`src/rtl/fetch_unit_if.sv`:
```
// Fetch-unit bus bundle: execute-stage controls, instruction ROM port and decode handshake.
// The master modport is the fetch unit's view; slave is the surrounding pipeline/ROM.
interface fetch_unit_if #(
  parameter int ADDR_W = 32,
  parameter int DATA_W = 32
) ();
  logic              i_hold_flag;
  logic              i_jump_flag;
  logic [ADDR_W-1:0] i_jump_addr;
  logic              o_rom_req;
  logic [ADDR_W-1:0] o_rom_addr;
  logic [DATA_W-1:0] i_rom_data;
  logic [DATA_W-1:0] o_inst;
  logic [ADDR_W-1:0] o_inst_addr;
  logic              o_inst_valid;
  logic              i_inst_ready;
  logic [ADDR_W-1:0] o_pc_addr;
  logic              o_misalign;

  modport master (
    input  i_hold_flag, i_jump_flag, i_jump_addr, i_rom_data, i_inst_ready,
    output o_rom_req, o_rom_addr, o_inst, o_inst_addr, o_inst_valid, o_pc_addr, o_misalign
  );

  modport slave (
    output i_hold_flag, i_jump_flag, i_jump_addr, i_rom_data, i_inst_ready,
    input  o_rom_req, o_rom_addr, o_inst, o_inst_addr, o_inst_valid, o_pc_addr, o_misalign
  );
endinterface

```
`src/rtl/fetch_unit.sv`:
```
// Sequential instruction fetch into a synchronous ROM with an instruction FIFO toward decode.
// Optional misaligned-jump halt is enabled by defining PC_MISALIGN_CHECK_EN.
module fetch_unit #(
  parameter int              ADDR_W     = 32,
  parameter int              DATA_W     = 32,
  parameter logic [ADDR_W-1:0] RESET_VEC = '0,
  parameter int              FIFO_DEPTH = 4
) (
  input  logic          i_Clk,
  input  logic          i_reset_n,
  fetch_unit_if.master  bus
);
  localparam int STEP  = DATA_W / 8;
  localparam int PTR_W = $clog2(FIFO_DEPTH);
  localparam int CNT_W = PTR_W + 1;

  logic [ADDR_W-1:0] fpc_q, fpc_d;
  logic [ADDR_W-1:0] req_addr_q;
  logic [ADDR_W-1:0] jump_target;
  logic              infl_q, infl_d;
  logic [CNT_W-1:0]  cnt_q, cnt_d;
  logic [PTR_W-1:0]  wr_ptr_q, wr_ptr_d;
  logic [PTR_W-1:0]  rd_ptr_q, rd_ptr_d;
  logic [ADDR_W-1:0] addr_mem_q [FIFO_DEPTH];
  logic [DATA_W-1:0] inst_mem_q [FIFO_DEPTH];

  logic jump, halted, credit_ok, issue, head_valid, push, pop;

  assign jump       = bus.i_jump_flag;
  // A request is only issued if the FIFO can absorb it alongside the one already in flight.
  assign credit_ok  = ({1'b0, cnt_q} + {{CNT_W{1'b0}}, infl_q}) < (CNT_W+1)'(FIFO_DEPTH);
  assign issue      = i_reset_n && !jump && !bus.i_hold_flag && !halted && credit_ok;
  assign head_valid = (cnt_q != '0);
  assign push       = infl_q && !jump;
  assign pop        = head_valid && !jump && bus.i_inst_ready;

`ifdef PC_MISALIGN_CHECK_EN
  logic halted_q;

  assign jump_target = bus.i_jump_addr;

  always_ff @(posedge i_Clk or negedge i_reset_n) begin
    if (!i_reset_n) begin
      halted_q <= 1'b0;
    end else if (jump) begin
      halted_q <= |(bus.i_jump_addr & ADDR_W'(STEP - 1));
    end
  end

  assign halted         = halted_q;
  assign bus.o_misalign = halted_q;
`else
  assign jump_target    = bus.i_jump_addr & ~ADDR_W'(STEP - 1);
  assign halted         = 1'b0;
  assign bus.o_misalign = 1'b0;
`endif

  always_comb begin
    fpc_d    = fpc_q;
    infl_d   = 1'b0;
    cnt_d    = cnt_q;
    wr_ptr_d = wr_ptr_q;
    rd_ptr_d = rd_ptr_q;
    if (jump) begin
      // Flush: the response to anything issued before the jump is never pushed.
      fpc_d    = jump_target;
      cnt_d    = '0;
      wr_ptr_d = '0;
      rd_ptr_d = '0;
    end else begin
      if (issue) begin
        fpc_d  = fpc_q + ADDR_W'(STEP);
        infl_d = 1'b1;
      end
      cnt_d = cnt_q + CNT_W'(push) - CNT_W'(pop);
      if (push) wr_ptr_d = wr_ptr_q + PTR_W'(1);
      if (pop)  rd_ptr_d = rd_ptr_q + PTR_W'(1);
    end
  end

  always_ff @(posedge i_Clk or negedge i_reset_n) begin
    if (!i_reset_n) begin
      fpc_q    <= RESET_VEC;
      infl_q   <= 1'b0;
      cnt_q    <= '0;
      wr_ptr_q <= '0;
      rd_ptr_q <= '0;
    end else begin
      fpc_q    <= fpc_d;
      infl_q   <= infl_d;
      cnt_q    <= cnt_d;
      wr_ptr_q <= wr_ptr_d;
      rd_ptr_q <= rd_ptr_d;
    end
  end

  // Datapath storage carries no reset; occupancy alone qualifies it.
  always_ff @(posedge i_Clk) begin
    if (issue) req_addr_q <= fpc_q;
    if (push) begin
      addr_mem_q[wr_ptr_q] <= req_addr_q;
      inst_mem_q[wr_ptr_q] <= bus.i_rom_data;
    end
  end

  assign bus.o_rom_req    = issue;
  assign bus.o_rom_addr   = fpc_q;
  assign bus.o_pc_addr    = fpc_q;
  assign bus.o_inst_valid = head_valid && !jump;
  assign bus.o_inst       = head_valid ? inst_mem_q[rd_ptr_q] : '0;
  assign bus.o_inst_addr  = head_valid ? addr_mem_q[rd_ptr_q] : '0;
endmodule

```
`src/flat_wrapper.sv`:
```
// flat-port wrapper written by rule: the top's interface ports become plain ports
module fetch_unit_flat 
#(
  parameter int              ADDR_W     = 32,
  parameter int              DATA_W     = 32,
  parameter logic [ADDR_W-1:0] RESET_VEC = '0,
  parameter int              FIFO_DEPTH = 4
)
  (i_Clk, i_reset_n, bus_i_hold_flag, bus_i_jump_flag, bus_i_jump_addr, bus_i_rom_data, bus_i_inst_ready, bus_o_rom_req, bus_o_rom_addr, bus_o_inst, bus_o_inst_addr, bus_o_inst_valid, bus_o_pc_addr, bus_o_misalign);
  fetch_unit_if #(.ADDR_W(ADDR_W), .DATA_W(DATA_W)) bus_i ();
  input  logic i_Clk;
  input  logic i_reset_n;
  input wire logic [$bits(bus_i.i_hold_flag)-1:0] bus_i_hold_flag;
  input wire logic [$bits(bus_i.i_jump_flag)-1:0] bus_i_jump_flag;
  input wire logic [$bits(bus_i.i_jump_addr)-1:0] bus_i_jump_addr;
  input wire logic [$bits(bus_i.i_rom_data)-1:0] bus_i_rom_data;
  input wire logic [$bits(bus_i.i_inst_ready)-1:0] bus_i_inst_ready;
  output wire logic [$bits(bus_i.o_rom_req)-1:0] bus_o_rom_req;
  output wire logic [$bits(bus_i.o_rom_addr)-1:0] bus_o_rom_addr;
  output wire logic [$bits(bus_i.o_inst)-1:0] bus_o_inst;
  output wire logic [$bits(bus_i.o_inst_addr)-1:0] bus_o_inst_addr;
  output wire logic [$bits(bus_i.o_inst_valid)-1:0] bus_o_inst_valid;
  output wire logic [$bits(bus_i.o_pc_addr)-1:0] bus_o_pc_addr;
  output wire logic [$bits(bus_i.o_misalign)-1:0] bus_o_misalign;
  assign bus_i.i_hold_flag = bus_i_hold_flag;
  assign bus_i.i_jump_flag = bus_i_jump_flag;
  assign bus_i.i_jump_addr = bus_i_jump_addr;
  assign bus_i.i_rom_data = bus_i_rom_data;
  assign bus_i.i_inst_ready = bus_i_inst_ready;
  assign bus_o_rom_req = bus_i.o_rom_req;
  assign bus_o_rom_addr = bus_i.o_rom_addr;
  assign bus_o_inst = bus_i.o_inst;
  assign bus_o_inst_addr = bus_i.o_inst_addr;
  assign bus_o_inst_valid = bus_i.o_inst_valid;
  assign bus_o_pc_addr = bus_i.o_pc_addr;
  assign bus_o_misalign = bus_i.o_misalign;
  fetch_unit #(.ADDR_W(ADDR_W), .DATA_W(DATA_W), .RESET_VEC(RESET_VEC), .FIFO_DEPTH(FIFO_DEPTH)) u_core (.i_Clk(i_Clk), .i_reset_n(i_reset_n), .bus(bus_i));
endmodule
```
`config.mk`:
```
export PLATFORM = ihp-sg13g2
export DESIGN_NAME = fetch_unit_flat
export DESIGN_NICKNAME = d
export VERILOG_FILES = /design/src/rtl/fetch_unit_if.sv /design/src/rtl/fetch_unit.sv /design/src/flat_wrapper.sv
export SDC_FILE = /design/constraint.sdc
export NUM_CORES = 1
export LEC_CHECK = 0
export BUFFER_PORTS_ARGS = -buffer_cell sg13g2_buf_1
export CORE_UTILIZATION = 25
export DETAILED_ROUTE_END_ITERATION = 7
export SLEW_MARGIN = 20
export SYNTH_ARGS = -nofsm -noshare
export SYNTH_HDL_FRONTEND = slang
export SYNTH_SLANG_ARGS = --single-unit
export TNS_END_PERCENT = 5
```
`constraint.sdc`:
```
create_clock -name i_Clk -period 3.34 [get_ports i_Clk]
set_input_delay 0.668 -clock i_Clk [delete_from_list [all_inputs] [get_ports i_Clk]]
set_output_delay 0.668 -clock i_Clk [all_outputs]
set_load 0.1 [all_outputs]
```
==> flow_metrics.py, run 1 <==
metrics = {
    "run_status": {
        "status": "finished clean",
    },
    "sta": {
        "fin_skew_ns": 0.00408,
        "rsz0062_at_grt": "false",
        "period_minus_slack_ns": 2.57,
        "slew_viol_final": 0,
        "fmax_mhz": 389,
        "worst_hold_slack_ns": 0.315,
        "tightest_slew_ns": 0.516,
        "final-setup-viol-count": 0,
        "fin_crit_sh": 0.770,
        "tns_ns": 0,
        "maxSlewHeadroom": 0.794,
        "hold_viol_final": 0,
        "fanout_violations": 0,
    },
    "floorplan": {
        "die_area_sq_mm": 0.129,
        "fp-row-count": 85,
        "fp.dieH_um": 360,
        "die_width_um": 360,
        "coreArea_sq_mm": 0.104,
        "taps": 0,
        "start_util": 0.253,
        "io_pins": 200,
    },
    "pwr": {
        "ir_worst_vdd_v": 0.00450,
        "p_per_area_mw_per_mm2": 340,
        "power.leakage_nw": 4700,
    },
    "worst_setup_path": {
        "timing.rr.end": "u_core.inst_mem_q[1][29]",
        "cp_cell_sequence": "buf_8 -> buf_2 -> buf_2 -> mux4_1 -> nor2b_1 -> buf_1",
        "criticalPathCategory": "flop to output pin",
        "regToRegSetupSlack_ns": 1.46,
        "cp.depth": 6,
        "worstSetupStartpointType": "flop",
        "cpMaxStageDelayCell": "buf_1",
        "path_buf_inv": 4,
        "r2r_cells": 7,
        "worst_ep_required_time_ns": 2.67,
        "path_max_fanout": 8,
        "critPathMostFrequentCell": "buf_2",
        "critPathTopFamily": "buffers and inverters",
        "worstSetupStartpoint": "u_core.rd_ptr_q[0]",
        "max_stage_delay_ns": 0.36,
        "setup.worst_path.end": "bus_o_inst[29]",
        "endpoint_kind": "output pin",
        "reg2reg_from": "u_core.infl_q",
        "critPathArrivalTime_ns": 1.90,
    },
    "cts": {
        "path_clk_slew_ns": 0.02,
        "cts_buffers": 49,
        "clk_path_buf_depth": 3,
        "cts_tree": "built",
        "post-cts-setup-buffers": 0,
        "cts.sinks": 316,
        "postCtsResizedCells": 0,
        "htreeDepth": 3,
        "ctsHoldBuffers": 0,
        "insertion_delay_ns": 0.27,
        "cts_root_buf": "buf_16",
    },
    "placement": {
        "dp.final_hpwl_mm": 38.4,
        "portBuffers": 190,
        "postPlaceCellArea_sq_mm": 0.0296,
        "finalWeightedCongestion": 0.582,
    },
    "detailed_routing": {
        "wl_per_cell_um": 32.7,
        "routed_via_density": 5.60,
        "drt_wl_total_mm": 49.8,
        "ant_nets": 0,
        "route.detailed.drc": 0,
        "drtIter0Drc": 266,
        "first_pass_iters": 4,
        "vias": 8547,
    },
    "synth": {
        "ys_types": 31,
        "ys_seq_elements": 316,
        "synth_area_leaders": "dfrbpq_1 (59%), mux2_1 (19%), mux4_1 (9.0%)",
        "synth_area_leader_cell": "dfrbpq_1",
        "syn_area_per_cell_sq_um": 25.9,
        "ys_seq_area_frac": 0.588,
        "synth_top_flop_cell": "dfrbpq_1",
        "syn-cell-area_sq_mm": 0.0263,
        "yosys_warnings": 1,
        "syn_inst": 1018,
        "yosys.area.top_type_share": 0.588,
    },
    "global_route": {
        "antenna_found_initial": 0,
        "grt_use_total": 0.0505,
        "grt_overflow": 0,
        "grt_first_pass_wirelength_mm": 74.9,
        "grt_pass1_vias": 9912,
        "grt_max_degree": 9,
    },
    "layout": {
        "area_delta_synth_final_pct": 20.9,
        "fin_util": 0.306,
        "fin_area_sq_mm": 0.0318,
        "diodes": 0,
        "fin_nets": 1596,
        "drive_gt1_frac": 0.0505,
    },
    "min_path": {
        "min_path_type": "flop to flop",
    },
    "job": {
        "drv_cap": 0,
    },
}
-- worst register-to-register path, stage delays in order (launching register included) --
cell      delay (ns)
dfrbpq_1        0.26
inv_1           0.12
nor2_1          0.13
nand2_1         0.08
nor2_1          0.39
buf_2           0.28
buf_1           0.27
mux2_1          0.23
-- stage by stage --
step           power (mW)  setup slack [ns]  std cells
2_1_floorplan        7.28             0.962       1301
3_3_place_gp         7.60              1.02       1476
3_5_place_dp         7.63             0.970       1476
4_1_cts              10.9             0.696       1526
5_1_grt              11.2             0.605       1526
6_report             10.8             0.768       1526
-- layout by cell type, fill, tap and decap left out, drive strengths merged, types with 7 or more instances in the layout --
cell type,synthesis,routed
nand4,15,15
nand2,37,37
o21ai,31,31
xor2,25,25
nor2,12,12
dfrbpq,316,316
mux4,62,62
nor2b,67,67
tiehi,1,278
nand3,14,14
tielo,1,7
xnor2,8,8
and2,7,7
buf,114,338
mux2,281,281
-- sequential cells by signal, indices dropped and copies added (netlist names) --
signal                flops
u_core.inst_mem_q       128
u_core.rd_ptr_q           2
u_core.cnt_q              3
u_core.req_addr_q        30
u_core.infl_q             1
u_core.bus.o_pc_addr     30
u_core.addr_mem_q       120
u_core.wr_ptr_q           2
-- cell type report --
cell class	instances	area, sq um
sequential	316	15500
inverter	3	16.3
clock buffer	49	2220
multi-input combinational	583	9830
tie	285	2070
timing repair buffer	289	2220
clock inverter	1	10.9
fill	6624	72300
-- cells by family (layout without fill, tap and decap cells) --
family	Yosys count	after routing	share of synthesized area
multiplexers	343	343	0.283
buffers and inverters	117	342	0.0386
AND/OR/NAND/NOR	172	172	0.0596
AO/OA/AOI/OAI	35	35	0.0121
flip-flops	316	316	0.588
XOR/XNOR	33	33	0.0182
other	2	285	0.000551
-- cell usage after synthesis, drive strengths merged (5+ instances only) --
cell type	count
and2	7
and3	5
buf	114
dfrbpq	316
mux2	281
mux4	62
nand2	37
nand3	14
nand4	15
nor2	12
nor2b	67
o21ai	31
xnor2	8
xor2	25
-- report_power, final --
group	switching (mW)	internal (mW)
clock network	1.11	2.14
registers	0.242	5.77
logic	0.887	0.677
total	2.24	8.59
-- worst min-delay path by stage --
stage | end | from | cells past startpoint | slack [ns]
6_report | u_core.addr_mem_q[2][19] | u_core.addr_mem_q[2][19] | 1 | 0.31
5_1_grt | u_core.addr_mem_q[0][10] | u_core.addr_mem_q[0][10] | 1 | 0.32
3_5_place_dp | u_core.addr_mem_q[0][10] | u_core.addr_mem_q[0][10] | 1 | 0.31
2_1_floorplan | u_core.addr_mem_q[1][31] | u_core.addr_mem_q[1][31] | 1 | 0.30
3_3_place_gp | u_core.addr_mem_q[2][11] | u_core.addr_mem_q[2][11] | 1 | 0.31
4_1_cts | u_core.addr_mem_q[2][30] | u_core.addr_mem_q[2][30] | 1 | 0.32
-- routing by layer --
metal / wire (um) / GRT usage
Metal2: 21500 / 0.0982
Metal3: 28200 / 0.102
Metal4: 154 / 0
Metal5: 0 / 0
Power figures use the tool's default switching activity.
==> inputs of run 2 (changes only) <==
==> constraint.sdc (replaced) <==
create_clock -name i_Clk -period 2.4 [get_ports i_Clk]
set_input_delay 0.48 -clock i_Clk [delete_from_list [all_inputs] [get_ports i_Clk]]
set_output_delay 0.48 -clock i_Clk [all_outputs]
set_load 0.1 [all_outputs]
==> flow_metrics.py, run 2 (synthesis gave the netlist of run 1 again) <==
metrics = {
    "cts": {
        "clk_path_buf_depth": 3,
        "ctsHoldBuffers": 0,
        "cts_tree": "built",
        "htreeDepth": 3,
        "insertion_delay_ns": 0.27,
        "post-cts-setup-buffers": 0,
        "cts_root_buf": "buf_16",
        "cts.sinks": 316,
        "cts_buffers": 49,
        "postCtsResizedCells": 0,
        "path_clk_slew_ns": 0.02,
    },
    "worst_setup_path": {
        "path_max_fanout": 7,
        "timing.rr.end": "u_core.bus.o_pc_addr[25]",
        "regToRegSetupSlack_ns": 0.65,
        "critPathArrivalTime_ns": 1.65,
        "worst_ep_required_time_ns": 1.92,
        "worstSetupStartpointType": "flop",
        "reg2reg_from": "u_core.bus.o_pc_addr[2]",
        "criticalPathCategory": "flop to output pin",
        "r2r_cells": 6,
        "endpoint_kind": "output pin",
    },
    "detailed_routing": {
        "wl_per_cell_um": 32.2,
        "metal3_wirelength_mm": 28.2,
        "vias": 8689,
        "drtIter0Drc": 330,
        "metal4WireLength_um": 188,
        "route.detailed.drc": 0,
        "drt_wl_total_mm": 49.8,
        "routed_via_density": 5.63,
        "ant_nets": 0,
        "first_pass_iters": 4,
        "drt-metal2-wl_mm": 21.4,
    },
    "layout": {
        "final_common_cell": "dfrbpq_1",
        "top_regs": "u_core.inst_mem_q (128), u_core.addr_mem_q (120)",
        "area_delta_synth_final_pct": 23.7,
        "diodes": 0,
        "drive_gt1_frac": 0.0920,
        "final_cell_mix": "dfrbpq_1 (316), mux2_1 (281), tiehi (278)",
        "largest_reg_flops": 128,
        "fin_util": 0.313,
        "fin_nets": 1614,
        "top_register": "u_core.inst_mem_q",
        "fillCellCount": 6593,
        "fin_cells": 1544,
    },
    "sta": {
        "tightest_slew_ns": 0.505,
        "final-setup-viol-count": 0,
        "fin_skew_ns": 0.00409,
        "fmax_mhz": 469,
        "slew_viol_final": 0,
        "hold_viol_final": 0,
        "period_minus_slack_ns": 2.13,
        "fanout_violations": 0,
        "rsz0062_at_grt": "false",
        "fin_crit_sh": 0.888,
        "worst_hold_slack_ns": 0.314,
        "tns_ns": 0,
        "maxSlewHeadroom": 0.799,
    },
    "min_path": {
        "worstHoldEndpoint": "u_core.addr_mem_q[3][20]",
        "min_path_cells": 1,
        "min_path_type": "flop to flop",
        "min_from": "u_core.addr_mem_q[3][20]",
    },
    "global_route": {
        "antenna_found_initial": 0,
        "grt_use_total": 0.0503,
        "grt_first_pass_wirelength_mm": 74.7,
        "grt_pass1_vias": 10006,
        "grt_max_degree": 9,
        "grt_overflow": 0,
    },
    "floorplan": {
        "fp.dieH_um": 360,
        "fp-row-count": 85,
        "taps": 0,
        "io_pins": 200,
        "die_width_um": 360,
        "die_area_sq_mm": 0.129,
        "start_util": 0.253,
        "coreArea_sq_mm": 0.104,
    },
    "pwr": {
        "ir_worst_vdd_v": 0.00479,
        "p_per_area_mw_per_mm2": 465,
        "power_mw": 15.2,
        "power.leakage_nw": 4680,
    },
    "placement": {
        "dp.final_hpwl_mm": 38.8,
        "placed_cells": 1494,
        "portBuffers": 190,
        "finalWeightedCongestion": 0.586,
    },
    "job": {
        "drv_cap": 0,
    },
    "run_status": {
        "status": "finished clean",
    },
}
## run 2: cell count changes in the layout (fill, tap and decap cells not counted)
cell	change
buf_1	-47
buf_2	+27
buf_4	+7
buf_8	+31
## run 2: worst max path at each step
stage                        from                        to  slack (ns)  cells after the start
2_1_floorplan     bus_i_jump_flag          bus_o_inst_valid        0.40                      4
3_3_place_gp      bus_i_jump_flag  u_core.inst_mem_q[1][11]        0.46                      7
3_5_place_dp      bus_i_jump_flag  u_core.addr_mem_q[1][31]        0.43                      7
4_1_cts        u_core.rd_ptr_q[0]       bus_o_inst_addr[17]        0.19                      5
5_1_grt        u_core.rd_ptr_q[0]       bus_o_inst_addr[17]        0.09                      5
6_report       u_core.rd_ptr_q[0]             bus_o_inst[6]        0.27                      5
## run 2: worst max-delay path: stages, from the launching register on
cell,delay (ns)
dfrbpq_1,0.34
buf_4,0.21
buf_1,0.28
mux4_1,0.25
nor2b_1,0.15
buf_8,0.14
## run 2: metal layers
layer   GRT usage  vias to the layer above  share of wire
Metal1          -                     4701              -
Metal2     0.0960                     3921           0.43
Metal3      0.103                       65           0.57
Metal4          0                        2         0.0038
Metal5          0                        -       0.000060
## run 2: power by group
part	total (mW)	internal (mW)	switching, mW
logic	2.28	1.04	1.24
clock network	4.51	2.97	1.54
registers	8.36	8.03	0.328
## run 2: metrics by stage
stage | area (sq um) | worst slack [ns]
floorplan | 28400 | 0.398
global placement | 30300 | 0.464
detailed placement | 30300 | 0.435
CTS | 32600 | 0.188
global route | 32600 | 0.0920
finish | 32600 | 0.269
## run 2: layout make-up
cell class	instances	area (sq um)	share of cell area
Multi-Input combinational cell	583	9830	0.302
Clock buffer	49	2220	0.0682
Clock inverter	1	10.9	0.000334
Sequential cell	316	15500	0.475
Inverter	3	16.3	0.000501
Tie cell	285	2070	0.0635
Timing Repair Buffer	307	2960	0.0907
==> inputs of run 3 (changes only) <==
--- a/config.mk
+++ b/config.mk
@@ -7,6 +7,7 @@
 export LEC_CHECK = 0
 export BUFFER_PORTS_ARGS = -buffer_cell sg13g2_buf_1
 export CORE_UTILIZATION = 25
+export CTS_BUF_LIST = sg13g2_buf_4 sg13g2_buf_8
 export DETAILED_ROUTE_END_ITERATION = 7
 export SLEW_MARGIN = 20
 export SYNTH_ARGS = -nofsm -noshare
==> flow_metrics.py, run 3 (synthesis gave the netlist of run 1 again) <==
metrics = {
    "placement": {
        "finalWeightedCongestion": 0.586,
        "placed_cells": 1494,
        "dp.final_hpwl_mm": 38.8,
        "portBuffers": 190,
    },
    "sta": {
        "fmax_mhz": 455,
        "hold_viol_final": 0,
        "tightest_slew_ns": 0.517,
        "maxSlewHeadroom": 0.794,
        "fin_skew_ns": 0.00826,
        "period_minus_slack_ns": 2.20,
        "fanout_violations": 0,
        "fin_crit_sh": 0.916,
        "slew_viol_final": 0,
        "rsz0062_at_grt": "false",
        "tns_ns": 0,
        "final-setup-viol-count": 0,
    },
    "pwr": {
        "swShare": 0.213,
        "ir_worst_vdd_v": 0.00697,
        "pwr-share-clk": 0.209,
        "power.leakage_nw": 4710,
        "p_per_area_mw_per_mm2": 426,
        "combinationalPowerShare": 0.170,
        "p_switching_mw": 2.86,
        "intPower_mw": 10.6,
        "power_mw": 13.4,
        "pwr-share-seq": 0.622,
    },
    "worst_setup_path": {
        "critPathArrivalTime_ns": 1.72,
        "path_max_fanout": 7,
        "worstSetupStartpointType": "flop",
        "worst_ep_required_time_ns": 1.92,
        "r2r_cells": 7,
        "endpoint_kind": "output pin",
        "reg2reg_from": "u_core.infl_q",
        "regToRegSetupSlack_ns": 0.65,
        "criticalPathCategory": "flop to output pin",
        "timing.rr.end": "u_core.addr_mem_q[1][31]",
    },
    "global_route": {
        "grt_first_pass_wirelength_mm": 74.6,
        "grt_use_total": 0.0502,
        "grt_overflow": 0,
        "antenna_found_initial": 0,
        "grt_max_degree": 9,
        "grt_pass1_vias": 10001,
    },
    "layout": {
        "final_common_cell": "dfrbpq_1",
        "diodes": 0,
        "largest_reg_flops": 128,
        "area_delta_synth_final_pct": 19.6,
        "fin_nets": 1614,
        "final_cell_mix": "dfrbpq_1 (316), mux2_1 (281), tiehi (278)",
        "fin_util": 0.303,
        "top_regs": "u_core.inst_mem_q (128), u_core.addr_mem_q (120)",
        "drive_gt1_frac": 0.0920,
        "fin_cells": 1544,
        "top_register": "u_core.inst_mem_q",
    },
    "floorplan": {
        "io_pins": 200,
        "fp.dieH_um": 360,
        "start_util": 0.253,
        "die_width_um": 360,
        "die_area_sq_mm": 0.129,
        "coreArea_sq_mm": 0.104,
        "taps": 0,
        "fp-row-count": 85,
    },
    "run_status": {
        "status": "finished clean",
    },
    "min_path": {
        "worstHoldEndpoint": "u_core.addr_mem_q[1][26]",
        "min_path_type": "flop to flop",
        "min_from": "u_core.addr_mem_q[1][26]",
        "min_path_cells": 1,
    },
    "detailed_routing": {
        "routed_via_density": 5.61,
        "vias": 8666,
        "drt_wl_total_mm": 49.6,
        "wl_per_cell_um": 32.1,
        "ant_nets": 0,
        "route.detailed.drc": 0,
        "drtIter0Drc": 298,
        "first_pass_iters": 4,
    },
    "cts": {
        "path_clk_slew_ns": 0.03,
        "cts_buffers": 49,
        "clk_path_buf_depth": 3,
        "cts.sinks": 316,
        "htreeDepth": 3,
        "postCtsResizedCells": 0,
        "cts_root_buf": "buf_8",
        "ctsHoldBuffers": 0,
        "insertion_delay_ns": 0.30,
        "cts_tree": "built",
        "post-cts-setup-buffers": 0,
    },
    "job": {
        "drv_cap": 0,
    },
}
==> run 3: how the worst max path moves through the flow <==
stage                                  start                        to  slack (ns)  depth (start not counted)
final                     u_core.rd_ptr_q[0]       bus_o_inst_addr[17]        0.20                          5
after global routing      u_core.rd_ptr_q[0]       bus_o_inst_addr[17]        0.05                          5
after CTS                 u_core.rd_ptr_q[0]       bus_o_inst_addr[17]        0.15                          5
after detailed placement     bus_i_jump_flag  u_core.addr_mem_q[1][31]        0.43                          7
after global placement       bus_i_jump_flag  u_core.inst_mem_q[1][11]        0.46                          7
after floorplan              bus_i_jump_flag          bus_o_inst_valid        0.40                          4
==> run 3: cell type report <==
cell class / instances / area [sq um]
fillers: 6681 / 72600
flip-flops and latches: 316 / 15500
multi-input cells: 583 / 9830
repair buffers: 307 / 2960
tie cells: 285 / 2070
clock buffers: 49 / 1160
inverters: 3 / 16.3
clock inverters: 1 / 10.9
==> run 3: per-stage QoR <==
stage	instance area, sq um	worst slack [ns]	hold slack (ns)
6_report	31500	0.201	0.316
5_1_grt	31500	0.0473	0.298
4_1_cts	31500	0.154	0.303
3_5_place_dp	30300	0.435	0.311
3_3_place_gp	30300	0.464	0.308
2_1_floorplan	28400	0.398	0.299
==> run 3: critical path, stage by stage, from the launching register on <==
cell and delay [ns]:
dfrbpq_1 0.35, buf_4 0.21, buf_1 0.29, mux4_1 0.27
nor2b_1 0.15, buf_8 0.14
==> run 3: routing by layer <==
| layer | part of all wire | routed length, um | GRT usage |
|---|---|---|---|
| Metal3 | 0.57 | 28200 | 0.104 |
| Metal4 | 0.0046 | 228 | 0 |
| Metal2 | 0.43 | 21100 | 0.0950 |
| Metal5 | 0.000061 | 3 | 0 |
==> run 3: power by group through the flow <==
stage                     registers [mW]  logic, mW  clock network [mW]
after global routing                8.40       2.42                3.06
after detailed placement            8.42       2.29                   0
after floorplan                     8.44       1.69                   0
after global placement              8.39       2.27                   0
after CTS                           8.35       2.30                2.87
final                               8.34       2.28                2.80
